## src/rtl/vga_pixel_pipe_pkg.sv

```systemverilog
// Shared definitions for the video-memory to RGB pixel pipe.
// Colour-depth codes, FSM state encoding and pixel unpack helpers.
package vga_pixel_pipe_pkg;

    localparam logic [1:0] CD_8   = 2'b00;
    localparam logic [1:0] CD_16  = 2'b01;
    localparam logic [1:0] CD_24  = 2'b10;
    localparam logic [1:0] CD_RSV = 2'b11;

    typedef enum logic [3:0] {
        ST_IDLE,
        ST_PIX1,
        ST_PIX2,
        ST_PIX3,
        ST_CLUT_REQ,
        ST_CLUT_WAIT,
        ST_24P1,
        ST_24P2,
        ST_24P3
    } state_t;

    function automatic logic [23:0] grey(input logic [7:0] b);
        return {b, b, b};
    endfunction

    function automatic logic [23:0] rgb565(input logic [15:0] h);
        return {h[15:11], 3'b000, h[10:5], 2'b00, h[4:0], 3'b000};
    endfunction

    function automatic logic [7:0] byte_sel(
        input logic [31:0] w,
        input logic [1:0]  i
    );
        logic [7:0] b;
        case (i)
            2'd0:    b = w[31:24];
            2'd1:    b = w[23:16];
            2'd2:    b = w[15:8];
            default: b = w[7:0];
        endcase
        return b;
    endfunction

endpackage

```

## src/rtl/vga_pixel_pipe_if.sv

```systemverilog
// Control, pixel-FIFO write, RGB output and CLUT handshake bundle.
// master drives the pipe's inputs; slave is the pipe itself.
interface vga_pixel_pipe_if;

    logic        sclr;
    logic [1:0]  ctrl_cd;
    logic        ctrl_pc;
    logic [31:0] pix_d;
    logic        pix_wreq;
    logic        pix_hfull;
    logic        pix_full;
    logic        rgb_full;
    logic        rgb_wreq;
    logic [23:0] rgb_d;
    logic        clut_req;
    logic        clut_ack;
    logic [7:0]  clut_offs;
    logic [23:0] clut_q;

    modport master (
        output sclr, ctrl_cd, ctrl_pc, pix_d, pix_wreq,
        output rgb_full, clut_ack, clut_q,
        input  pix_hfull, pix_full, rgb_wreq, rgb_d,
        input  clut_req, clut_offs
    );

    modport slave (
        input  sclr, ctrl_cd, ctrl_pc, pix_d, pix_wreq,
        input  rgb_full, clut_ack, clut_q,
        output pix_hfull, pix_full, rgb_wreq, rgb_d,
        output clut_req, clut_offs
    );

endinterface

```

## src/rtl/vga_pix_fifo.sv

```systemverilog
// Show-ahead FIFO: head word is on q whenever not empty.
// Writes while full are dropped; pointers wrap mod 2**AW.
module vga_pix_fifo #(
    parameter int AW = 4,
    parameter int DW = 32
) (
    input  logic          clk_i,
    input  logic          nrst_i,
    input  logic          sclr,
    input  logic [DW-1:0] d,
    input  logic          wreq,
    output logic [DW-1:0] q,
    input  logic          rreq,
    output logic          empty,
    output logic          hfull,
    output logic          full
);

    localparam logic [AW:0] HALF = (AW+1)'(1) << (AW-1);

    logic [DW-1:0] r_mem [0:2**AW-1];
    logic [AW-1:0] r_wp;
    logic [AW-1:0] r_rp;
    logic [AW:0]   r_cnt;
    logic          w_we;
    logic          w_re;

    assign w_we  = wreq & ~full;
    assign w_re  = rreq & ~empty;
    assign q     = r_mem[r_rp];
    assign empty = (r_cnt == '0);
    assign full  = r_cnt[AW];
    assign hfull = (r_cnt >= HALF);

    always_ff @(posedge clk_i) begin
        if (w_we) r_mem[r_wp] <= d;
    end

    always_ff @(posedge clk_i or negedge nrst_i) begin
        if (!nrst_i) begin
            r_wp  <= '0;
            r_rp  <= '0;
            r_cnt <= '0;
        end else if (sclr) begin
            r_wp  <= '0;
            r_rp  <= '0;
            r_cnt <= '0;
        end else begin
            if (w_we) r_wp <= r_wp + 1'b1;
            if (w_re) r_rp <= r_rp + 1'b1;
            r_cnt <= r_cnt
                   + {{AW{1'b0}}, w_we}
                   - {{AW{1'b0}}, w_re};
        end
    end

endmodule

```

## src/rtl/vga_pixel_pipe.sv

```systemverilog
// Pixel FIFO plus colour processor: unpacks 32-bit words into RGB
// pixels for 8/16/24bpp, resolving pseudo-colour through the CLUT.
import vga_pixel_pipe_pkg::*;

module vga_pixel_pipe #(
    parameter int AW = 4,
    parameter int DW = 32
) (
    input logic        clk_i,
    input logic        nrst_i,
    vga_pixel_pipe_if.slave bus
);

    logic [DW-1:0] w_q;
    logic          w_empty;
    logic          w_pop;
    logic          w_go;
    logic          w_avail;

    state_t        r_state;
    logic [DW-1:0] r_buf;
    logic [1:0]    r_idx;
    logic [23:0]   r_rgb_d;
    logic          r_rgb_wreq;
    logic          r_clut_req;
    logic [7:0]    r_clut_offs;

    assign w_go    = ~bus.sclr & ~bus.rgb_full;
    assign w_avail = w_go & ~w_empty;

    assign bus.rgb_d     = r_rgb_d;
    assign bus.rgb_wreq  = r_rgb_wreq;
    assign bus.clut_req  = r_clut_req;
    assign bus.clut_offs = r_clut_offs;

    vga_pix_fifo #(.AW(AW), .DW(DW)) u_fifo (
        .clk_i  (clk_i),
        .nrst_i (nrst_i),
        .sclr   (bus.sclr),
        .d      (bus.pix_d),
        .wreq   (bus.pix_wreq),
        .q      (w_q),
        .rreq   (w_pop),
        .empty  (w_empty),
        .hfull  (bus.pix_hfull),
        .full   (bus.pix_full)
    );

    // A word is consumed only where its bytes complete a pixel this cycle.
    always_comb begin
        w_pop = 1'b0;
        unique case (r_state)
            ST_IDLE:          w_pop = w_avail & (bus.ctrl_cd != CD_RSV);
            ST_24P1, ST_24P2: w_pop = w_avail;
            default:          w_pop = 1'b0;
        endcase
    end

    always_ff @(posedge clk_i or negedge nrst_i) begin
        if (!nrst_i) begin
            r_state     <= ST_IDLE;
            r_buf       <= '0;
            r_idx       <= '0;
            r_rgb_d     <= '0;
            r_rgb_wreq  <= 1'b0;
            r_clut_req  <= 1'b0;
            r_clut_offs <= '0;
        end else if (bus.sclr) begin
            r_state     <= ST_IDLE;
            r_buf       <= '0;
            r_idx       <= '0;
            r_rgb_d     <= '0;
            r_rgb_wreq  <= 1'b0;
            r_clut_req  <= 1'b0;
            r_clut_offs <= '0;
        end else begin
            r_rgb_wreq <= 1'b0;
            unique case (r_state)
                ST_IDLE: if (w_pop) begin
                    r_buf <= w_q;
                    if (bus.ctrl_cd == CD_24) begin
                        r_rgb_d    <= w_q[31:8];
                        r_rgb_wreq <= 1'b1;
                        r_state    <= ST_24P1;
                    end else if (bus.ctrl_cd == CD_16) begin
                        r_rgb_d    <= rgb565(w_q[31:16]);
                        r_rgb_wreq <= 1'b1;
                        r_state    <= ST_PIX1;
                    end else if (bus.ctrl_pc) begin
                        r_clut_req  <= 1'b1;
                        r_clut_offs <= w_q[31:24];
                        r_idx       <= 2'd0;
                        r_state     <= ST_CLUT_WAIT;
                    end else begin
                        r_rgb_d    <= grey(w_q[31:24]);
                        r_rgb_wreq <= 1'b1;
                        r_state    <= ST_PIX1;
                    end
                end
                ST_PIX1: if (w_go) begin
                    r_rgb_wreq <= 1'b1;
                    if (bus.ctrl_cd == CD_16) begin
                        r_rgb_d <= rgb565(r_buf[15:0]);
                        r_state <= ST_IDLE;
                    end else begin
                        r_rgb_d <= grey(r_buf[23:16]);
                        r_state <= ST_PIX2;
                    end
                end
                ST_PIX2: if (w_go) begin
                    r_rgb_d    <= grey(r_buf[15:8]);
                    r_rgb_wreq <= 1'b1;
                    r_state    <= ST_PIX3;
                end
                ST_PIX3: if (w_go) begin
                    r_rgb_d    <= grey(r_buf[7:0]);
                    r_rgb_wreq <= 1'b1;
                    r_state    <= ST_IDLE;
                end
                ST_CLUT_REQ: if (w_go) begin
                    r_clut_req  <= 1'b1;
                    r_clut_offs <= byte_sel(r_buf, r_idx);
                    r_state     <= ST_CLUT_WAIT;
                end
                ST_CLUT_WAIT: if (bus.clut_ack) begin
                    r_rgb_d    <= bus.clut_q;
                    r_rgb_wreq <= 1'b1;
                    r_clut_req <= 1'b0;
                    r_idx      <= r_idx + 2'd1;
                    r_state    <= (r_idx == 2'd3) ? ST_IDLE : ST_CLUT_REQ;
                end
                ST_24P1: if (w_pop) begin
                    r_rgb_d    <= {r_buf[7:0], w_q[31:16]};
                    r_rgb_wreq <= 1'b1;
                    r_buf      <= w_q;
                    r_state    <= ST_24P2;
                end
                ST_24P2: if (w_pop) begin
                    r_rgb_d    <= {r_buf[15:0], w_q[31:24]};
                    r_rgb_wreq <= 1'b1;
                    r_buf      <= w_q;
                    r_state    <= ST_24P3;
                end
                ST_24P3: if (w_go) begin
                    r_rgb_d    <= r_buf[23:0];
                    r_rgb_wreq <= 1'b1;
                    r_state    <= ST_IDLE;
                end
                default: r_state <= ST_IDLE;
            endcase
        end
    end

endmodule

```

## src/flat_wrapper.sv

```systemverilog
// flat-port wrapper written by rule: the top's interface ports become plain ports
module vga_pixel_pipe_flat 
#(
    parameter int AW = 4,
    parameter int DW = 32
)
  (clk_i, nrst_i, bus_sclr, bus_ctrl_cd, bus_ctrl_pc, bus_pix_d, bus_pix_wreq, bus_rgb_full, bus_clut_ack, bus_clut_q, bus_pix_hfull, bus_pix_full, bus_rgb_wreq, bus_rgb_d, bus_clut_req, bus_clut_offs);
  vga_pixel_pipe_if bus_i ();
  input logic clk_i;
  input logic nrst_i;
  input wire logic [$bits(bus_i.sclr)-1:0] bus_sclr;
  input wire logic [$bits(bus_i.ctrl_cd)-1:0] bus_ctrl_cd;
  input wire logic [$bits(bus_i.ctrl_pc)-1:0] bus_ctrl_pc;
  input wire logic [$bits(bus_i.pix_d)-1:0] bus_pix_d;
  input wire logic [$bits(bus_i.pix_wreq)-1:0] bus_pix_wreq;
  input wire logic [$bits(bus_i.rgb_full)-1:0] bus_rgb_full;
  input wire logic [$bits(bus_i.clut_ack)-1:0] bus_clut_ack;
  input wire logic [$bits(bus_i.clut_q)-1:0] bus_clut_q;
  output wire logic [$bits(bus_i.pix_hfull)-1:0] bus_pix_hfull;
  output wire logic [$bits(bus_i.pix_full)-1:0] bus_pix_full;
  output wire logic [$bits(bus_i.rgb_wreq)-1:0] bus_rgb_wreq;
  output wire logic [$bits(bus_i.rgb_d)-1:0] bus_rgb_d;
  output wire logic [$bits(bus_i.clut_req)-1:0] bus_clut_req;
  output wire logic [$bits(bus_i.clut_offs)-1:0] bus_clut_offs;
  assign bus_i.sclr = bus_sclr;
  assign bus_i.ctrl_cd = bus_ctrl_cd;
  assign bus_i.ctrl_pc = bus_ctrl_pc;
  assign bus_i.pix_d = bus_pix_d;
  assign bus_i.pix_wreq = bus_pix_wreq;
  assign bus_i.rgb_full = bus_rgb_full;
  assign bus_i.clut_ack = bus_clut_ack;
  assign bus_i.clut_q = bus_clut_q;
  assign bus_pix_hfull = bus_i.pix_hfull;
  assign bus_pix_full = bus_i.pix_full;
  assign bus_rgb_wreq = bus_i.rgb_wreq;
  assign bus_rgb_d = bus_i.rgb_d;
  assign bus_clut_req = bus_i.clut_req;
  assign bus_clut_offs = bus_i.clut_offs;
  vga_pixel_pipe #(.AW(AW), .DW(DW)) u_core (.clk_i(clk_i), .nrst_i(nrst_i), .bus(bus_i));
endmodule
```

## config.mk

```make
export PLATFORM = asap7
export DESIGN_NAME = vga_pixel_pipe_flat
export DESIGN_NICKNAME = d
export VERILOG_FILES = /design/src/rtl/vga_pixel_pipe_pkg.sv /design/src/rtl/vga_pixel_pipe_if.sv /design/src/rtl/vga_pix_fifo.sv /design/src/rtl/vga_pixel_pipe.sv /design/src/flat_wrapper.sv
export SDC_FILE = /design/constraint.sdc
export NUM_CORES = 1
export LEC_CHECK = 0
export BUFFER_PORTS_ARGS = -buffer_cell BUFx3_ASAP7_75t_R
export CAP_MARGIN = 20
export CORE_ASPECT_RATIO = 0.9
export CORE_MARGIN = 1
export CORE_UTILIZATION = 62
export CORNER = TC
export CTS_CLUSTER_DIAMETER = 5
export DETAILED_ROUTE_END_ITERATION = 16
export GPL_TIMING_DRIVEN = 0
export PLACE_DENSITY = 0.82
export REMOVE_ABC_BUFFERS = 1
export SLEW_MARGIN = 20
export SYNTH_ARGS = -nofsm -noshare
export SYNTH_HDL_FRONTEND = slang
export SYNTH_SLANG_ARGS = --single-unit
```

## constraint.sdc

```tcl
# times in ps, capacitances in fF
create_clock -name clk_i -period 550 [get_ports clk_i]
set_input_delay 27.5 -clock clk_i [delete_from_list [all_inputs] [get_ports clk_i]]
set_output_delay 27.5 -clock clk_i [all_outputs]
set_load 3 [all_outputs]
```

==> report_table.html, run 1 <==
<table>
<tr><th>Metric</th><th>Value</th></tr>
<tr><th colspan="2">Pwr</th></tr>
<tr><td>Total power</td><td>4640 uW</td></tr>
<tr><td>Static leakage</td><td>0.481 uW</td></tr>
<tr><td>IR drop worst, VDD</td><td>3.44 mV</td></tr>
<tr><td>Total power divided by cell area</td><td>9550 nW/um^2</td></tr>
<tr><th colspan="2">Layout</th></tr>
<tr><td>Growth of design area from synthesis to finish</td><td>14.5%</td></tr>
<tr><td>Filler Cells Inserted</td><td>3035</td></tr>
<tr><td>Post-route non-filler standard cell count</td><td>3788</td></tr>
<tr><td>Register Area</td><td>182 um^2</td></tr>
<tr><td>Final net count</td><td>3570</td></tr>
<tr><td>Share of layout cells above drive strength 1</td><td>0.259</td></tr>
<tr><td>Multi-input gate area</td><td>212 um^2</td></tr>
<tr><td>Number of antenna repair diodes</td><td>0</td></tr>
<tr><th colspan="2">Worst setup path</th></tr>
<tr><td>Category of the worst setup path capture point</td><td>flip-flop</td></tr>
<tr><td>Maximum fanout along the worst path</td><td>27</td></tr>
<tr><td>Kind of cell with the highest combined delay on the critical path</td><td>compound AO/OA/AOI/OAI gates</td></tr>
<tr><td>Crit path DAT</td><td>635 ps</td></tr>
<tr><td>Category of the critical setup timing path</td><td>reg2reg</td></tr>
<tr><td>Chain of cells forming the critical path</td><td>BUFx6f -&gt; BUFx6f -&gt; BUFx6f -&gt; INVx2 -&gt; NAND2x1 -&gt; OA33x2 -&gt; OA211x2 -&gt; OA22x2 -&gt; OA211x2 -&gt; AO221x2</td></tr>
<tr><td>CP peak stage delay</td><td>88 ps</td></tr>
<tr><td>Buffers plus inverters on the worst setup path</td><td>4</td></tr>
<tr><td>Required time at the endpoint of the critical path</td><td>638 ps</td></tr>
<tr><td>Category of the worst setup path launch point</td><td>flip-flop</td></tr>
<tr><td>Critical path's slowest cell</td><td>DFFASRHQNx1_ASAP7_75t_R</td></tr>
<tr><td>Cell occurring most often along the worst timing path</td><td>BUFx6f_ASAP7_75t_R</td></tr>
<tr><th colspan="2">Synth</th></tr>
<tr><td>Netlist area before placement</td><td>424 um^2</td></tr>
<tr><td>Cell type with the largest total area after synthesis</td><td>DFFHQNx1_ASAP7_75t_R</td></tr>
<tr><td>Post-synthesis async set-or-reset flop share</td><td>0.142</td></tr>
<tr><td>Count of different cell masters after synthesis</td><td>51</td></tr>
<tr><td>Number of synthesized register bits</td><td>597</td></tr>
<tr><td>Proportion of netlist area held by the largest area contributor</td><td>0.352</td></tr>
<tr><td>Count of synthesis-stage warnings from yosys</td><td>1</td></tr>
<tr><td>Leading post-synthesis cells by cell area</td><td>DFFHQNx1_ASAP7_75t_R 35%, AO21x1_ASAP7_75t_R 15%, NOR2x1_ASAP7_75t_R 11%</td></tr>
<tr><td>Cell count after synthesis</td><td>3302</td></tr>
<tr><td>Sequential fraction of the synthesis area</td><td>0.428</td></tr>
<tr><td>Mean instance size in the synthesized netlist</td><td>0.129 um^2</td></tr>
<tr><td>Top_reg_cell synth</td><td>DFFHQNx1_ASAP7_75t_R</td></tr>
<tr><th colspan="2">Global route</th></tr>
<tr><td>Via count of the first global-routing pass</td><td>28.5k</td></tr>
<tr><td>Wire length of the first global-routing pass</td><td>15.5 mm</td></tr>
<tr><td>Pin count of the biggest net entering global routing</td><td>107</td></tr>
<tr><td>Residual overflow from global routing</td><td>0</td></tr>
<tr><td>Overall global routing resource usage</td><td>0.152</td></tr>
<tr><th colspan="2">Placement</th></tr>
<tr><td>IO buf count</td><td>100</td></tr>
<tr><td>RePlAce Congestion</td><td>0.651</td></tr>
<tr><td>Final HPWL DP</td><td>7.05 mm</td></tr>
<tr><td>Placed instance count</td><td>3568</td></tr>
<tr><th colspan="2">Floorplan</th></tr>
<tr><td>I/O pin count</td><td>101</td></tr>
<tr><td>Starting Density</td><td>0.627</td></tr>
<tr><td>Core region area</td><td>677 um^2</td></tr>
<tr><td>Die Area</td><td>793 um^2</td></tr>
<tr><td>Row count</td><td>91</td></tr>
<tr><td>Width of the die</td><td>29.6 um</td></tr>
<tr><td>Vert. Die Dim</td><td>26.8 um</td></tr>
<tr><th colspan="2">Timing</th></tr>
<tr><td>Final-report max-slew violation count</td><td>0</td></tr>
<tr><td>Count of final setup violators</td><td>0</td></tr>
<tr><td>Final clock period utilization by the worst path</td><td>0.993</td></tr>
<tr><td>Worst-Margin Slew</td><td>232 ps</td></tr>
<tr><td>Max-slew headroom at the worst pin</td><td>0.274</td></tr>
<tr><td>Unrepaired setup endpoints after global routing</td><td>no</td></tr>
<tr><td>Period minus WS final</td><td>546 ps</td></tr>
<tr><td>Final count of hold timing violations</td><td>0</td></tr>
<tr><td>Worst clock skew</td><td>10.7 ps</td></tr>
<tr><td>Highest achievable clock rate</td><td>1.83 GHz</td></tr>
<tr><th colspan="2">Drt</th></tr>
<tr><td>Via density per instance</td><td>8.32</td></tr>
<tr><td>Total DRC errors in the routed layout</td><td>0</td></tr>
<tr><td>Total number of vias</td><td>31.5k</td></tr>
<tr><td>Mean routed wirelength per cell</td><td>2.72 um</td></tr>
<tr><td>Routed wire length</td><td>10.3 mm</td></tr>
<tr><td>Count of routing violations after the opening detailed-route iteration</td><td>1019</td></tr>
<tr><td>Detail Route Antenna Nets</td><td>0</td></tr>
<tr><td>Number of detailed-route iterations in the first pass</td><td>4</td></tr>
<tr><th colspan="2">Clock tree</th></tr>
<tr><td>Clock Path Buffers</td><td>3</td></tr>
<tr><td>Clock latency at the later pin of the worst-skew pair</td><td>100 ps</td></tr>
<tr><td>Clock tree from TritonCTS</td><td>built</td></tr>
<tr><td>CTS Root Buffer Type</td><td>BUFx8_ASAP7_75t_R</td></tr>
<tr><td>Number of sinks on the clock net</td><td>597</td></tr>
<tr><td>H-Tree Level Count</td><td>3</td></tr>
<tr><td>Number of buffers inserted during clock tree synthesis</td><td>69</td></tr>
<tr><td>Clock transition at the register clock pins on the worst setup and hold paths after CTS</td><td>14 ps</td></tr>
<tr><th colspan="2">Worst hold path</th></tr>
<tr><td>Tightest Hold Check Type</td><td>in2reg</td></tr>
<tr><th colspan="2">Job</th></tr>
<tr><td>Number of maximum-capacitance violations</td><td>0</td></tr>
<tr><th colspan="2">Run status</th></tr>
<tr><td>Result of the run</td><td>complete, no violations</td></tr>
</table>
==> final cells by class <==
class / count / area share
Inverter: 195 / 0.0185
Multi-Input combinational cell: 2219 / 0.436
Clock inverter: 36 / 0.0160
Clock buffer: 91 / 0.0519
Tap cell: 228 / 0.0137
Sequential cell: 597 / 0.373
Timing Repair Buffer: 337 / 0.0826
Tie cell: 85 / 0.00765
==> kinds of logic after synthesis <==
kind of cell | share of synthesized area
flip-flops | 0.428
XOR/XNOR | 0.00491
buffers and inverters | 0.0731
AND/OR/NAND/NOR | 0.221
other | 0.000103
AO/OA/AOI/OAI | 0.272
adder cells (fa/ha/maj) | 0.000481
==> per-stage QoR <==
stage	setup TNS, ps	hold slack [ps]	util	area (um^2)	setup WS, ps
finish	0	5.06	0.718	486	3.64
global route	0	1.16	0.718	486	6.53
global placement	-138558	58.0	0.622	421	-2093
floorplan	-79402	6.34	-	406	-1262
CTS	0	0.00976	0.717	485	7.54
detailed placement	-660	39.8	0.658	445	-47.5
==> cell usage after synthesis, types with 4 or more instances <==
cell type                count
AND2x2_ASAP7_75t_R         182
AND3x1_ASAP7_75t_R          64
AND4x1_ASAP7_75t_R           7
AO21x1_ASAP7_75t_R         737
AO221x1_ASAP7_75t_R         29
AO221x2_ASAP7_75t_R          5
AO222x2_ASAP7_75t_R          8
AO22x1_ASAP7_75t_R          49
AO22x2_ASAP7_75t_R           5
AO32x1_ASAP7_75t_R          31
AO32x2_ASAP7_75t_R           4
AOI211x1_ASAP7_75t_R         4
AOI21x1_ASAP7_75t_R          9
AOI22x1_ASAP7_75t_R         10
BUFx2_ASAP7_75t_R          260
BUFx3_ASAP7_75t_R           18
BUFx4f_ASAP7_75t_R           4
BUFx6f_ASAP7_75t_R           6
DFFASRHQNx1_ASAP7_75t_R     85
DFFHQNx1_ASAP7_75t_R       512
INVx1_ASAP7_75t_R          191
NAND2x1_ASAP7_75t_R        172
NOR2x1_ASAP7_75t_R         528
OA211x2_ASAP7_75t_R        134
OA21x2_ASAP7_75t_R          33
OA222x2_ASAP7_75t_R          6
OA22x2_ASAP7_75t_R           7
OA33x2_ASAP7_75t_R          11
OAI21x1_ASAP7_75t_R         32
OAI22x1_ASAP7_75t_R         14
OR2x2_ASAP7_75t_R           30
OR3x1_ASAP7_75t_R           72
OR4x1_ASAP7_75t_R            4
XNOR2x2_ASAP7_75t_R         11
==> report_power, final <==
part | total, uW | internal (uW) | leakage [uW] | switching [uW]
registers | 1780 | 1600 | 0.124 | 174
clock network | 1640 | 1010 | 0.0447 | 633
logic | 1230 | 628 | 0.312 | 600
==> final timing paths <==
| kind | end | startpoint | depth (start not counted) | slack, ps |
|---|---|---|---|---|
| max reg2reg | u_core.bus.rgb_d[4] | u_core.u_fifo.r_rp[3] | 10 | 4 |
| max | u_core.bus.rgb_d[4] | u_core.u_fifo.r_rp[3] | 10 | 4 |
| min reg2reg | u_core.bus.rgb_d[0] | u_core.bus.rgb_d[0] | 1 | 58 |
| min in group asynchronous | u_core.u_fifo.r_cnt[1] | nrst_i | 5 | 8 |
| max in group asynchronous | u_core.r_buf[0] | nrst_i | 7 | 408 |
| min | u_core.u_fifo.r_mem[9][24] | bus_pix_d[24] | 4 | 5 |
==> what timing repair did <==
| item | in CTS | in global routing |
|---|---|---|
| hold buffers | 88 | 0 |
| setup endpoints to repair | 26 | 22 |
| setup buffers | 2 | 3 |
| pin swaps | 0 | 7 |
| resized for setup | 0 | 11 |
| endpoints found under the hold margin | 586 | 0 |
| gates cloned | 0 | 1 |
==> registers in the layout, indices dropped and copies added (netlist names) <==
register              flops
u_core.r_buf             32
u_core.r_state            4
u_core.bus.clut_offs      8
u_core.bus.clut_req       1
u_core.u_fifo.r_cnt       5
u_core.u_fifo.r_mem     512
u_core.u_fifo.r_rp        4
u_core.u_fifo.r_wp        4
u_core.bus.rgb_wreq       1
u_core.bus.rgb_d         24
u_core.r_idx              2
==> worst register-to-register path, stage by stage, from the launching register on <==
cell,delay (ps)
DFFASRHQNx1_ASAP7_75t_R,88
BUFx6f_ASAP7_75t_R,38
BUFx6f_ASAP7_75t_R,27
BUFx6f_ASAP7_75t_R,27
INVx2_ASAP7_75t_R,70
NAND2x1_ASAP7_75t_R,65
OA33x2_ASAP7_75t_R,57
OA211x2_ASAP7_75t_R,56
OA22x2_ASAP7_75t_R,38
OA211x2_ASAP7_75t_R,35
AO221x2_ASAP7_75t_R,36
==> layout by cell type, fill, tap and decap left out, drive strengths merged, types with 34 or more instances in the layout <==
cell,instances
BUF,428
AO221,34
DFFASRHQN,85
INV,212
AO32,35
DFFHQN,512
AND3,64
AND2,183
NOR2,529
NAND2,172
AO22,54
AO21,737
TIEHI,85
OR3,72
OA211,134
==> routing by layer <==
layer | vias up | track usage | wire length, um
M1 | 11600 | - | -
M2 | 16800 | 0.353 | 3290
M3 | 2791 | 0.311 | 5010
M4 | 346 | 0.0469 | 1630
M5 | 26 | 0.0327 | 333
M6 | 2 | 0.00158 | 27
M7 | - | 0.00132 | 3
Note: power is estimated with default switching activity, not from simulation.
==> inputs of run 2 (changes only) <==
--- a/config.mk
+++ b/config.mk
@@ -5,14 +5,14 @@
 export SDC_FILE = /design/constraint.sdc
 export NUM_CORES = 1
 export LEC_CHECK = 0
-export BUFFER_PORTS_ARGS = -buffer_cell BUFx3_ASAP7_75t_R
 export CAP_MARGIN = 20
 export CORE_ASPECT_RATIO = 0.9
 export CORE_MARGIN = 1
-export CORE_UTILIZATION = 62
+export CORE_UTILIZATION = 64
 export CORNER = TC
 export CTS_CLUSTER_DIAMETER = 5
 export DETAILED_ROUTE_END_ITERATION = 16
+export DONT_BUFFER_PORTS = 1
 export GPL_TIMING_DRIVEN = 0
 export PLACE_DENSITY = 0.82
 export REMOVE_ABC_BUFFERS = 1
==> run 2 against run 1 <==
  * Clock skew decreased by 1.9 ps
  * Core utilization up 1.3 points
  * Via count about the same
  * Worst hold slack better by 0.63 ps
  * Flip-flop and latch count is the same
  * Non-clock buffer count grew 6
  * Design area shrank 0.86%
  * Sequential power hardly changed
  * Final cell count hardly changed
  * Largest power group unchanged
  * Highest routed layer unchanged
==> report_table.html, run 2 (synthesis gave the netlist of run 1 again) <==
<table>
<tr><th>Metric</th><th>Value</th></tr>
<tr><th colspan="2">Run status</th></tr>
<tr><td>Result of the run</td><td>complete, no violations (unchanged)</td></tr>
<tr><th colspan="2">Floorplan</th></tr>
<tr><td>I/O pin count</td><td>101 (unchanged)</td></tr>
<tr><td>Vert. Die Dim</td><td>26.4 um (was 26.8 um)</td></tr>
<tr><td>Core region area</td><td>659 um^2 (was 677 um^2)</td></tr>
<tr><td>Width of the die</td><td>29.1 um (was 29.6 um)</td></tr>
<tr><td>Starting Density</td><td>0.644 (was 0.627)</td></tr>
<tr><td>Row count</td><td>90 (was 91)</td></tr>
<tr><td>Die Area</td><td>770 um^2 (was 793 um^2)</td></tr>
<tr><th colspan="2">Timing</th></tr>
<tr><td>Worst-Margin Slew</td><td>205 ps (was 232 ps)</td></tr>
<tr><td>Final-report max-slew violation count</td><td>0 (unchanged)</td></tr>
<tr><td>Final count of hold timing violations</td><td>0 (unchanged)</td></tr>
<tr><td>Max-slew headroom at the worst pin</td><td>0.359 (was 0.274)</td></tr>
<tr><td>Setup TNS Final</td><td>0 ps (unchanged)</td></tr>
<tr><td>Unrepaired setup endpoints after global routing</td><td>no (unchanged)</td></tr>
<tr><td>Highest achievable clock rate</td><td>1.86 GHz (was 1.83 GHz)</td></tr>
<tr><td>Period minus WS final</td><td>537 ps (was 546 ps)</td></tr>
<tr><td>Worst clock skew</td><td>8.84 ps (was 10.7 ps)</td></tr>
<tr><td>Tightest hold margin</td><td>5.68 ps (was 5.06 ps)</td></tr>
<tr><td>Count of final setup violators</td><td>0 (unchanged)</td></tr>
<tr><td>Final clock period utilization by the worst path</td><td>0.976 (was 0.993)</td></tr>
<tr><th colspan="2">Global route</th></tr>
<tr><td>Wire length of the first global-routing pass</td><td>15.5 mm (about the same)</td></tr>
<tr><td>Overall global routing resource usage</td><td>0.156 (was 0.152)</td></tr>
<tr><td>Pin count of the biggest net entering global routing</td><td>98 (was 107)</td></tr>
<tr><td>Residual overflow from global routing</td><td>0 (unchanged)</td></tr>
<tr><td>Via count of the first global-routing pass</td><td>28.3k (was 28.5k)</td></tr>
<tr><th colspan="2">Worst setup path</th></tr>
<tr><td>Category of the worst setup path launch point</td><td>flip-flop (unchanged)</td></tr>
<tr><td>Setup slack of the worst register-to-register path</td><td>13 ps (was 4 ps)</td></tr>
<tr><td>Kind of cell with the highest combined delay on the critical path</td><td>compound AO/OA/AOI/OAI gates (unchanged)</td></tr>
<tr><td>Critical path's slowest cell</td><td>DFFASRHQNx1_ASAP7_75t_R (unchanged)</td></tr>
<tr><td>Critical register-to-register path endpoint</td><td>u_core.bus.rgb_d[5] (was u_core.bus.rgb_d[4])</td></tr>
<tr><td>Maximum fanout along the worst path</td><td>97 (was 27)</td></tr>
<tr><td>Category of the critical setup timing path</td><td>reg2reg (unchanged)</td></tr>
<tr><td>Register-to-Register Path Depth</td><td>12 (was 10)</td></tr>
<tr><td>Buffers plus inverters on the worst setup path</td><td>6 (was 4)</td></tr>
<tr><td>Stages on the worst setup path</td><td>12 (was 10)</td></tr>
<tr><td>Category of the worst setup path capture point</td><td>flip-flop (unchanged)</td></tr>
<tr><td>Required time at the endpoint of the critical path</td><td>621 ps (was 638 ps)</td></tr>
<tr><td>Crit path to</td><td>u_core.bus.rgb_d[5] (was u_core.bus.rgb_d[4])</td></tr>
<tr><td>Crit path DAT</td><td>608 ps (was 635 ps)</td></tr>
<tr><td>Launching point of the worst reg2reg path</td><td>u_core.u_fifo.r_rp[0] (was u_core.u_fifo.r_rp[3])</td></tr>
<tr><td>CP peak stage delay</td><td>84 ps (was 88 ps)</td></tr>
<tr><td>Chain of cells forming the critical path</td><td>BUFx6f -&gt; BUFx6f -&gt; BUFx6f -&gt; BUFx6f -&gt; INVx8 -&gt; BUFx24 -&gt; AO21x1 -&gt; AO22x1 -&gt; AO221x1 -&gt; OAI21x1 -&gt; AO221x1 -&gt; AO221x2 (was BUFx6f -&gt; BUFx6f -&gt; BUFx6f -&gt; INVx2 -&gt; NAND2x1 -&gt; OA33x2 -&gt; OA211x2 -&gt; OA22x2 -&gt; OA211x2 -&gt; AO221x2)</td></tr>
<tr><td>Worst setup startpoint</td><td>u_core.u_fifo.r_rp[0] (was u_core.u_fifo.r_rp[3])</td></tr>
<tr><td>Cell occurring most often along the worst timing path</td><td>BUFx6f_ASAP7_75t_R (unchanged)</td></tr>
<tr><th colspan="2">Placement</th></tr>
<tr><td>IO buf count</td><td>0 (was 100)</td></tr>
<tr><td>RePlAce Congestion</td><td>0.627 (was 0.651)</td></tr>
<tr><td>Final HPWL DP</td><td>6.92 mm (was 7.05 mm)</td></tr>
<tr><td>Placed instance count</td><td>3461 (was 3568)</td></tr>
<tr><td>Instance area at placement</td><td>436 um^2 (was 445 um^2)</td></tr>
<tr><th colspan="2">Job</th></tr>
<tr><td>Number of maximum-capacitance violations</td><td>0 (unchanged)</td></tr>
<tr><th colspan="2">Layout</th></tr>
<tr><td>Commonest non-fill, non-tap cell in the layout</td><td>AO21x1_ASAP7_75t_R (unchanged)</td></tr>
<tr><td>Post-Layout Inst Area</td><td>482 um^2 (was 486 um^2)</td></tr>
<tr><td>Final net count</td><td>3576 (was 3570)</td></tr>
<tr><td>Final cell utilization of the core</td><td>0.732 (was 0.718)</td></tr>
<tr><td>Growth of design area from synthesis to finish</td><td>13.5% (was 14.5%)</td></tr>
<tr><td>Share of layout cells above drive strength 1</td><td>0.258 (was 0.259)</td></tr>
<tr><td>Largest Register</td><td>u_core.u_fifo.r_mem (unchanged)</td></tr>
<tr><td>Post-route non-filler standard cell count</td><td>3786 (was 3788)</td></tr>
<tr><td>Flip-flop count of the largest register, all copies and words added</td><td>512 (unchanged)</td></tr>
<tr><td>Number of antenna repair diodes</td><td>0 (unchanged)</td></tr>
<tr><td>Commonest cells after routing, fill and taps aside</td><td>737 x AO21x1_ASAP7_75t_R, 528 x NOR2x1_ASAP7_75t_R, 512 x DFFHQNx1_ASAP7_75t_R, 201 x BUFx2_ASAP7_75t_R, 189 x INVx1_ASAP7_75t_R (was 737 x AO21x1_ASAP7_75t_R, 528 x NOR2x1_ASAP7_75t_R, 512 x DFFHQNx1_ASAP7_75t_R, 189 x INVx1_ASAP7_75t_R, 181 x AND2x2_ASAP7_75t_R)</td></tr>
<tr><th colspan="2">Clock tree</th></tr>
<tr><td>Clock Path Buffers</td><td>3 (unchanged)</td></tr>
<tr><td>Clock tree from TritonCTS</td><td>built (unchanged)</td></tr>
<tr><td>Number of sinks on the clock net</td><td>597 (unchanged)</td></tr>
<tr><td>CTS Root Buffer Type</td><td>BUFx8_ASAP7_75t_R (unchanged)</td></tr>
<tr><td>Clock transition at the register clock pins on the worst setup and hold paths after CTS</td><td>12 ps (was 14 ps)</td></tr>
<tr><td>Clock latency at the later pin of the worst-skew pair</td><td>96 ps (was 100 ps)</td></tr>
<tr><td>H-Tree Level Count</td><td>3 (unchanged)</td></tr>
<tr><td>Number of buffers inserted during clock tree synthesis</td><td>69 (unchanged)</td></tr>
<tr><th colspan="2">Drt</th></tr>
<tr><td>Mean routed wirelength per cell</td><td>2.71 um (was 2.72 um)</td></tr>
<tr><td>Total number of vias</td><td>31.5k (about the same)</td></tr>
<tr><td>Total DRC errors in the routed layout</td><td>0 (unchanged)</td></tr>
<tr><td>Count of routing violations after the opening detailed-route iteration</td><td>780 (was 1019)</td></tr>
<tr><td>Via density per instance</td><td>8.32 (about the same)</td></tr>
<tr><td>Routed wire length</td><td>10.3 mm (about the same)</td></tr>
<tr><td>Detail Route Antenna Nets</td><td>0 (unchanged)</td></tr>
<tr><td>Number of detailed-route iterations in the first pass</td><td>6 (was 4)</td></tr>
<tr><th colspan="2">Pwr</th></tr>
<tr><td>Static leakage</td><td>0.475 uW (was 0.481 uW)</td></tr>
<tr><td>Total power divided by cell area</td><td>9610 nW/um^2 (was 9550 nW/um^2)</td></tr>
<tr><td>IR drop worst, VDD</td><td>8.19 mV (was 3.44 mV)</td></tr>
<tr><th colspan="2">Worst hold path</th></tr>
<tr><td>Tightest Hold Check Type</td><td>in2reg (unchanged)</td></tr>
</table>
run 2: cell count changes in the layout (fill, tap and decap cells not counted), moves of 3 or more:
cell                      before  now
BUFx12_ASAP7_75t_R             0    4
BUFx12f_ASAP7_75t_R            9    6
BUFx2_ASAP7_75t_R             92  201
BUFx24_ASAP7_75t_R             4    8
BUFx3_ASAP7_75t_R            103    4
CKINVDCx5p33_ASAP7_75t_R       9    1
CKINVDCx8_ASAP7_75t_R          4    0
run 2: how the worst min path moves through the flow:
stage	depth (start not counted)	end	startpoint
finish	5	u_core.u_fifo.r_mem[9][7]	bus_pix_d[7]
global placement	0	u_core.u_fifo.r_cnt[1]	nrst_i
CTS	5	u_core.u_fifo.r_mem[10][18]	bus_pix_d[18]
detailed placement	0	u_core.u_fifo.r_cnt[2]	nrst_i
global route	5	u_core.u_fifo.r_mem[9][7]	bus_pix_d[7]
floorplan	0	u_core.bus.clut_offs[0]	nrst_i
run 2: timing repair:
item	in CTS	in global routing
setup buffers	1	5
pin swaps	0	0
gates cloned	0	0
hold buffers	198	0
setup endpoints to repair	25	7
hold endpoints to repair	656	0
run 2: worst reg2reg max path, delay by kind of cell, from the launching register on:
family,cells,stage delay [ps]
DFF,1,84
buffers and inverters,6,210
AOI/OAI and AO/OA,6,221
run 2: per-layer routing:
layer | routed length, um | part of all wire | vias to the layer above | GRT usage
M1 | - | - | 11600 | -
M2 | 3300 | 0.32 | 16800 | 0.361
M3 | 4850 | 0.47 | 2813 | 0.311
M4 | 1680 | 0.16 | 334 | 0.0494
M5 | 395 | 0.038 | 22 | 0.0403
M6 | 22 | 0.0021 | 6 | 0.000160
M7 | 23 | 0.0022 | - | 0.00254
run 2: final cells by class:
| class | count | area [um^2] |
|---|---|---|
| tap | 226 | 6.59 |
| timing repair buffer | 343 | 38.4 |
| sequential | 597 | 182 |
| multi-input combinational | 2219 | 212 |
| inverter | 195 | 8.72 |
| tie | 85 | 3.72 |
| clock buffer | 97 | 27.2 |
| clock inverter | 24 | 3.73 |
| fill | 2853 | 177 |
run 2: power breakdown:
group / switching [uW] / internal (uW)
registers: 166 / 1600
clock network: 591 / 1070
logic: 598 / 605
total: 1360 / 3270
run 2: through the flow:
step	power [uW]	setup slack, ps
final	4630	13.0
after global routing	4720	1.82
after CTS	4600	6.34
after detailed placement	2900	-39.1
after global placement	2880	-2069
after floorplan	2740	-1262
==> inputs of run 3 (changes only) <==
--- a/config.mk
+++ b/config.mk
@@ -13,8 +13,7 @@
 export CTS_CLUSTER_DIAMETER = 5
 export DETAILED_ROUTE_END_ITERATION = 16
 export DONT_BUFFER_PORTS = 1
-export GPL_TIMING_DRIVEN = 0
-export PLACE_DENSITY = 0.82
+export PLACE_DENSITY = 0.83
 export REMOVE_ABC_BUFFERS = 1
 export SLEW_MARGIN = 20
 export SYNTH_ARGS = -nofsm -noshare
==> run 3 against run 2 <==
  * Design area decreased by 2.2%
  * Sequential power about the same
  * Non-clock buffer count decreased by 50
  * First-iteration DRC count increased by 27%
  * Critical path type unchanged
==> report_table.html, run 3 (synthesis gave the netlist of run 1 again) <==
<table>
<tr><th>Metric</th><th>Value</th></tr>
<tr><th colspan="2">Run status</th></tr>
<tr><td>Result of the run</td><td>complete, no violations (unchanged)</td></tr>
<tr><th colspan="2">Floorplan</th></tr>
<tr><td>Starting Density</td><td>0.644 (unchanged)</td></tr>
<tr><td>Core region area</td><td>659 um^2 (unchanged)</td></tr>
<tr><td>Row count</td><td>90 (unchanged)</td></tr>
<tr><td>Vert. Die Dim</td><td>26.4 um (unchanged)</td></tr>
<tr><td>I/O pin count</td><td>101 (unchanged)</td></tr>
<tr><td>Width of the die</td><td>29.1 um (unchanged)</td></tr>
<tr><td>Die Area</td><td>770 um^2 (unchanged)</td></tr>
<tr><th colspan="2">Timing</th></tr>
<tr><td>Worst-Margin Slew</td><td>301 ps (was 205 ps)</td></tr>
<tr><td>Final count of hold timing violations</td><td>0 (unchanged)</td></tr>
<tr><td>Max-slew headroom at the worst pin</td><td>0.0592 (was 0.359)</td></tr>
<tr><td>Count of final setup violators</td><td>0 (unchanged)</td></tr>
<tr><td>Highest achievable clock rate</td><td>1.89 GHz (was 1.86 GHz)</td></tr>
<tr><td>Final-report max-slew violation count</td><td>0 (unchanged)</td></tr>
<tr><td>Period minus WS final</td><td>528 ps (was 537 ps)</td></tr>
<tr><td>Unrepaired setup endpoints after global routing</td><td>no (unchanged)</td></tr>
<tr><td>Worst clock skew</td><td>11.2 ps (was 8.84 ps)</td></tr>
<tr><td>Setup TNS Final</td><td>0 ps (unchanged)</td></tr>
<tr><td>Final clock period utilization by the worst path</td><td>0.961 (was 0.976)</td></tr>
<tr><th colspan="2">Job</th></tr>
<tr><td>Number of maximum-capacitance violations</td><td>0 (unchanged)</td></tr>
<tr><th colspan="2">Worst setup path</th></tr>
<tr><td>Register-to-Register Path Depth</td><td>8 (was 12)</td></tr>
<tr><td>Crit path to</td><td>u_core.bus.rgb_d[21] (was u_core.bus.rgb_d[5])</td></tr>
<tr><td>Worst setup startpoint</td><td>u_core.u_fifo.r_rp[0] (unchanged)</td></tr>
<tr><td>Buffers plus inverters on the worst setup path</td><td>2 (was 6)</td></tr>
<tr><td>Maximum fanout along the worst path</td><td>100 (was 97)</td></tr>
<tr><td>Setup slack of the worst register-to-register path</td><td>22 ps (was 13 ps)</td></tr>
<tr><td>Category of the worst setup path capture point</td><td>flip-flop (unchanged)</td></tr>
<tr><td>Kind of cell with the highest combined delay on the critical path</td><td>compound AO/OA/AOI/OAI gates (unchanged)</td></tr>
<tr><td>Critical register-to-register path endpoint</td><td>u_core.bus.rgb_d[21] (was u_core.bus.rgb_d[5])</td></tr>
<tr><td>Critical path's slowest cell</td><td>OA211x2_ASAP7_75t_R (was DFFASRHQNx1_ASAP7_75t_R)</td></tr>
<tr><td>Category of the worst setup path launch point</td><td>flip-flop (unchanged)</td></tr>
<tr><td>Stages on the worst setup path</td><td>8 (was 12)</td></tr>
<tr><td>Crit path DAT</td><td>617 ps (was 608 ps)</td></tr>
<tr><td>CP peak stage delay</td><td>109 ps (was 84 ps)</td></tr>
<tr><td>Category of the critical setup timing path</td><td>reg2reg (unchanged)</td></tr>
<tr><td>Required time at the endpoint of the critical path</td><td>638 ps (was 621 ps)</td></tr>
<tr><td>Chain of cells forming the critical path</td><td>BUFx10 -&gt; OA211x2 -&gt; OA33x2 -&gt; AND2x2 -&gt; NAND2x1 -&gt; AND5x1 -&gt; OAI22x1 -&gt; BUFx2 (was BUFx6f -&gt; BUFx6f -&gt; BUFx6f -&gt; BUFx6f -&gt; INVx8 -&gt; BUFx24 -&gt; AO21x1 -&gt; AO22x1 -&gt; AO221x1 -&gt; OAI21x1 -&gt; AO221x1 -&gt; AO221x2)</td></tr>
<tr><td>Launching point of the worst reg2reg path</td><td>u_core.u_fifo.r_rp[0] (unchanged)</td></tr>
<tr><th colspan="2">Global route</th></tr>
<tr><td>Overall global routing resource usage</td><td>0.157 (was 0.156)</td></tr>
<tr><td>Via count of the first global-routing pass</td><td>28.3k (about the same)</td></tr>
<tr><td>Residual overflow from global routing</td><td>0 (unchanged)</td></tr>
<tr><td>Wire length of the first global-routing pass</td><td>15.5 mm (about the same)</td></tr>
<tr><td>Pin count of the biggest net entering global routing</td><td>101 (was 98)</td></tr>
<tr><th colspan="2">Placement</th></tr>
<tr><td>Instance area at placement</td><td>419 um^2 (was 436 um^2)</td></tr>
<tr><td>Final HPWL DP</td><td>6.36 mm (was 6.92 mm)</td></tr>
<tr><td>IO buf count</td><td>0 (unchanged)</td></tr>
<tr><td>RePlAce Congestion</td><td>0.653 (was 0.627)</td></tr>
<tr><th colspan="2">Clock tree</th></tr>
<tr><td>Number of sinks on the clock net</td><td>597 (unchanged)</td></tr>
<tr><td>CTS Root Buffer Type</td><td>BUFx8_ASAP7_75t_R (unchanged)</td></tr>
<tr><td>Number of buffers inserted during clock tree synthesis</td><td>72 (was 69)</td></tr>
<tr><td>Clock tree from TritonCTS</td><td>built (unchanged)</td></tr>
<tr><td>H-Tree Level Count</td><td>3 (unchanged)</td></tr>
<tr><td>Clock transition at the register clock pins on the worst setup and hold paths after CTS</td><td>13 ps (was 12 ps)</td></tr>
<tr><td>Clock Path Buffers</td><td>3 (unchanged)</td></tr>
<tr><td>Clock latency at the later pin of the worst-skew pair</td><td>101 ps (was 96 ps)</td></tr>
<tr><th colspan="2">Pwr</th></tr>
<tr><td>Gate power share</td><td>0.256 (was 0.260)</td></tr>
<tr><td>Int Power</td><td>3210 uW (was 3270 uW)</td></tr>
<tr><td>IR drop worst, VDD</td><td>7.12 mV (was 8.19 mV)</td></tr>
<tr><td>Sw Share</td><td>0.310 (was 0.293)</td></tr>
<tr><td>Total power divided by cell area</td><td>9860 nW/um^2 (was 9610 nW/um^2)</td></tr>
<tr><td>Reg power frac</td><td>0.378 (was 0.382)</td></tr>
<tr><td>Proportion of power drawn by the clock network</td><td>0.366 (was 0.358)</td></tr>
<tr><td>Net load switching power</td><td>1440 uW (was 1360 uW)</td></tr>
<tr><td>Static leakage</td><td>0.431 uW (was 0.475 uW)</td></tr>
<tr><th colspan="2">Drt</th></tr>
<tr><td>Mean routed wirelength per cell</td><td>2.77 um (was 2.71 um)</td></tr>
<tr><td>Routed wire length</td><td>10.4 mm (was 10.3 mm)</td></tr>
<tr><td>Total number of vias</td><td>31.6k (was 31.5k)</td></tr>
<tr><td>Number of detailed-route iterations in the first pass</td><td>4 (was 6)</td></tr>
<tr><td>Via density per instance</td><td>8.43 (was 8.32)</td></tr>
<tr><td>Detail Route Antenna Nets</td><td>0 (unchanged)</td></tr>
<tr><td>Count of routing violations after the opening detailed-route iteration</td><td>993 (was 780)</td></tr>
<tr><td>Total DRC errors in the routed layout</td><td>0 (unchanged)</td></tr>
<tr><th colspan="2">Layout</th></tr>
<tr><td>Largest Register</td><td>u_core.u_fifo.r_mem (unchanged)</td></tr>
<tr><td>Multi-input gate area</td><td>212 um^2 (about the same)</td></tr>
<tr><td>Share of layout cells above drive strength 1</td><td>0.249 (was 0.258)</td></tr>
<tr><td>Register Area</td><td>182 um^2 (unchanged)</td></tr>
<tr><td>Post-Layout Inst Area</td><td>471 um^2 (was 482 um^2)</td></tr>
<tr><td>Filler Cells Inserted</td><td>2900 (was 2853)</td></tr>
<tr><td>Final net count</td><td>3529 (was 3576)</td></tr>
<tr><td>Growth of design area from synthesis to finish</td><td>11.1% (was 13.5%)</td></tr>
<tr><td>Flip-flop count of the largest register, all copies and words added</td><td>512 (unchanged)</td></tr>
<tr><td>Commonest cells after routing, fill and taps aside</td><td>737 x AO21x1_ASAP7_75t_R, 528 x NOR2x1_ASAP7_75t_R, 512 x DFFHQNx1_ASAP7_75t_R, 234 x BUFx2_ASAP7_75t_R, 191 x INVx1_ASAP7_75t_R (was 737 x AO21x1_ASAP7_75t_R, 528 x NOR2x1_ASAP7_75t_R, 512 x DFFHQNx1_ASAP7_75t_R, 201 x BUFx2_ASAP7_75t_R, 189 x INVx1_ASAP7_75t_R)</td></tr>
<tr><td>Number of antenna repair diodes</td><td>0 (unchanged)</td></tr>
<tr><td>Commonest non-fill, non-tap cell in the layout</td><td>AO21x1_ASAP7_75t_R (unchanged)</td></tr>
<tr><th colspan="2">Worst hold path</th></tr>
<tr><td>Tightest Hold Check Type</td><td>in2async (was in2reg)</td></tr>
</table>
-- run 3: worst min-delay path, cell delays in order --
cell and delay (ps):
BUFx2_ASAP7_75t_R 13, BUFx2_ASAP7_75t_R 16, BUFx2_ASAP7_75t_R 16, BUFx8_ASAP7_75t_R 20
BUFx8_ASAP7_75t_R 46
-- run 3: worst min-delay path by stage --
stage	to	cells past startpoint	slack (ps)	from
after floorplan	u_core.bus.clut_offs[0]	0	6	nrst_i
after detailed placement	u_core.u_fifo.r_cnt[4]	0	8	nrst_i
final	u_core.bus.clut_req	5	5	nrst_i
after CTS	u_core.u_fifo.r_mem[14][18]	4	0.01	bus_pix_d[18]
after global routing	u_core.bus.rgb_d[5]	4	0.08	bus_clut_q[5]
after global placement	u_core.bus.clut_req	0	8	nrst_i
-- run 3: cell type report --
cell class / instances / area share
Timing Repair Buffer: 293 / 0.0506
Sequential cell: 597 / 0.385
Multi-Input combinational cell: 2219 / 0.449
Tap cell: 226 / 0.0140
Clock buffer: 91 / 0.0539
Inverter: 195 / 0.0183
Tie cell: 85 / 0.00789
Clock inverter: 41 / 0.0208
-- run 3: metrics by stage --
stage / setup slack [ps] / std cells / hold WS (ps) / util / total power, uW
floorplan: -1262 / 3096 / 6.34 / - / 2740
global placement: 126 / 3383 / 7.84 / 0.636 / 2860
detailed placement: 121 / 3383 / 8.10 / 0.636 / 2880
CTS: 97.0 / 3746 / 0.0115 / 0.715 / 4620
global route: 49.7 / 3747 / 0.0751 / 0.716 / 4740
finish: 21.6 / 3747 / 5.00 / 0.716 / 4650
-- run 3: power by group through the flow --
stage	Sequential [uW]	Clock, uW	Combinational (uW)
2_1_floorplan	1810	0	926
3_3_place_gp	1780	0	1080
3_5_place_dp	1790	0	1090
4_1_cts	1760	1700	1160
5_1_grt	1770	1750	1220
6_report	1760	1700	1190
-- run 3: layer usage --
| layer | routed length (um) | track usage | vias to the layer above |
|---|---|---|---|
| M7 | 27 | 0.00298 | - |
| M6 | 25 | 0 | 10 |
| M5 | 403 | 0.0388 | 35 |
| M4 | 1730 | 0.0557 | 417 |
| M3 | 4920 | 0.317 | 2898 |
| M2 | 3280 | 0.353 | 16700 |
| M1 | - | - | 11500 |
-- run 3: repair_timing --
action	CTS	global route
hold buffers	231	1
endpoints found under the hold margin	651	1
setup buffers	0	0
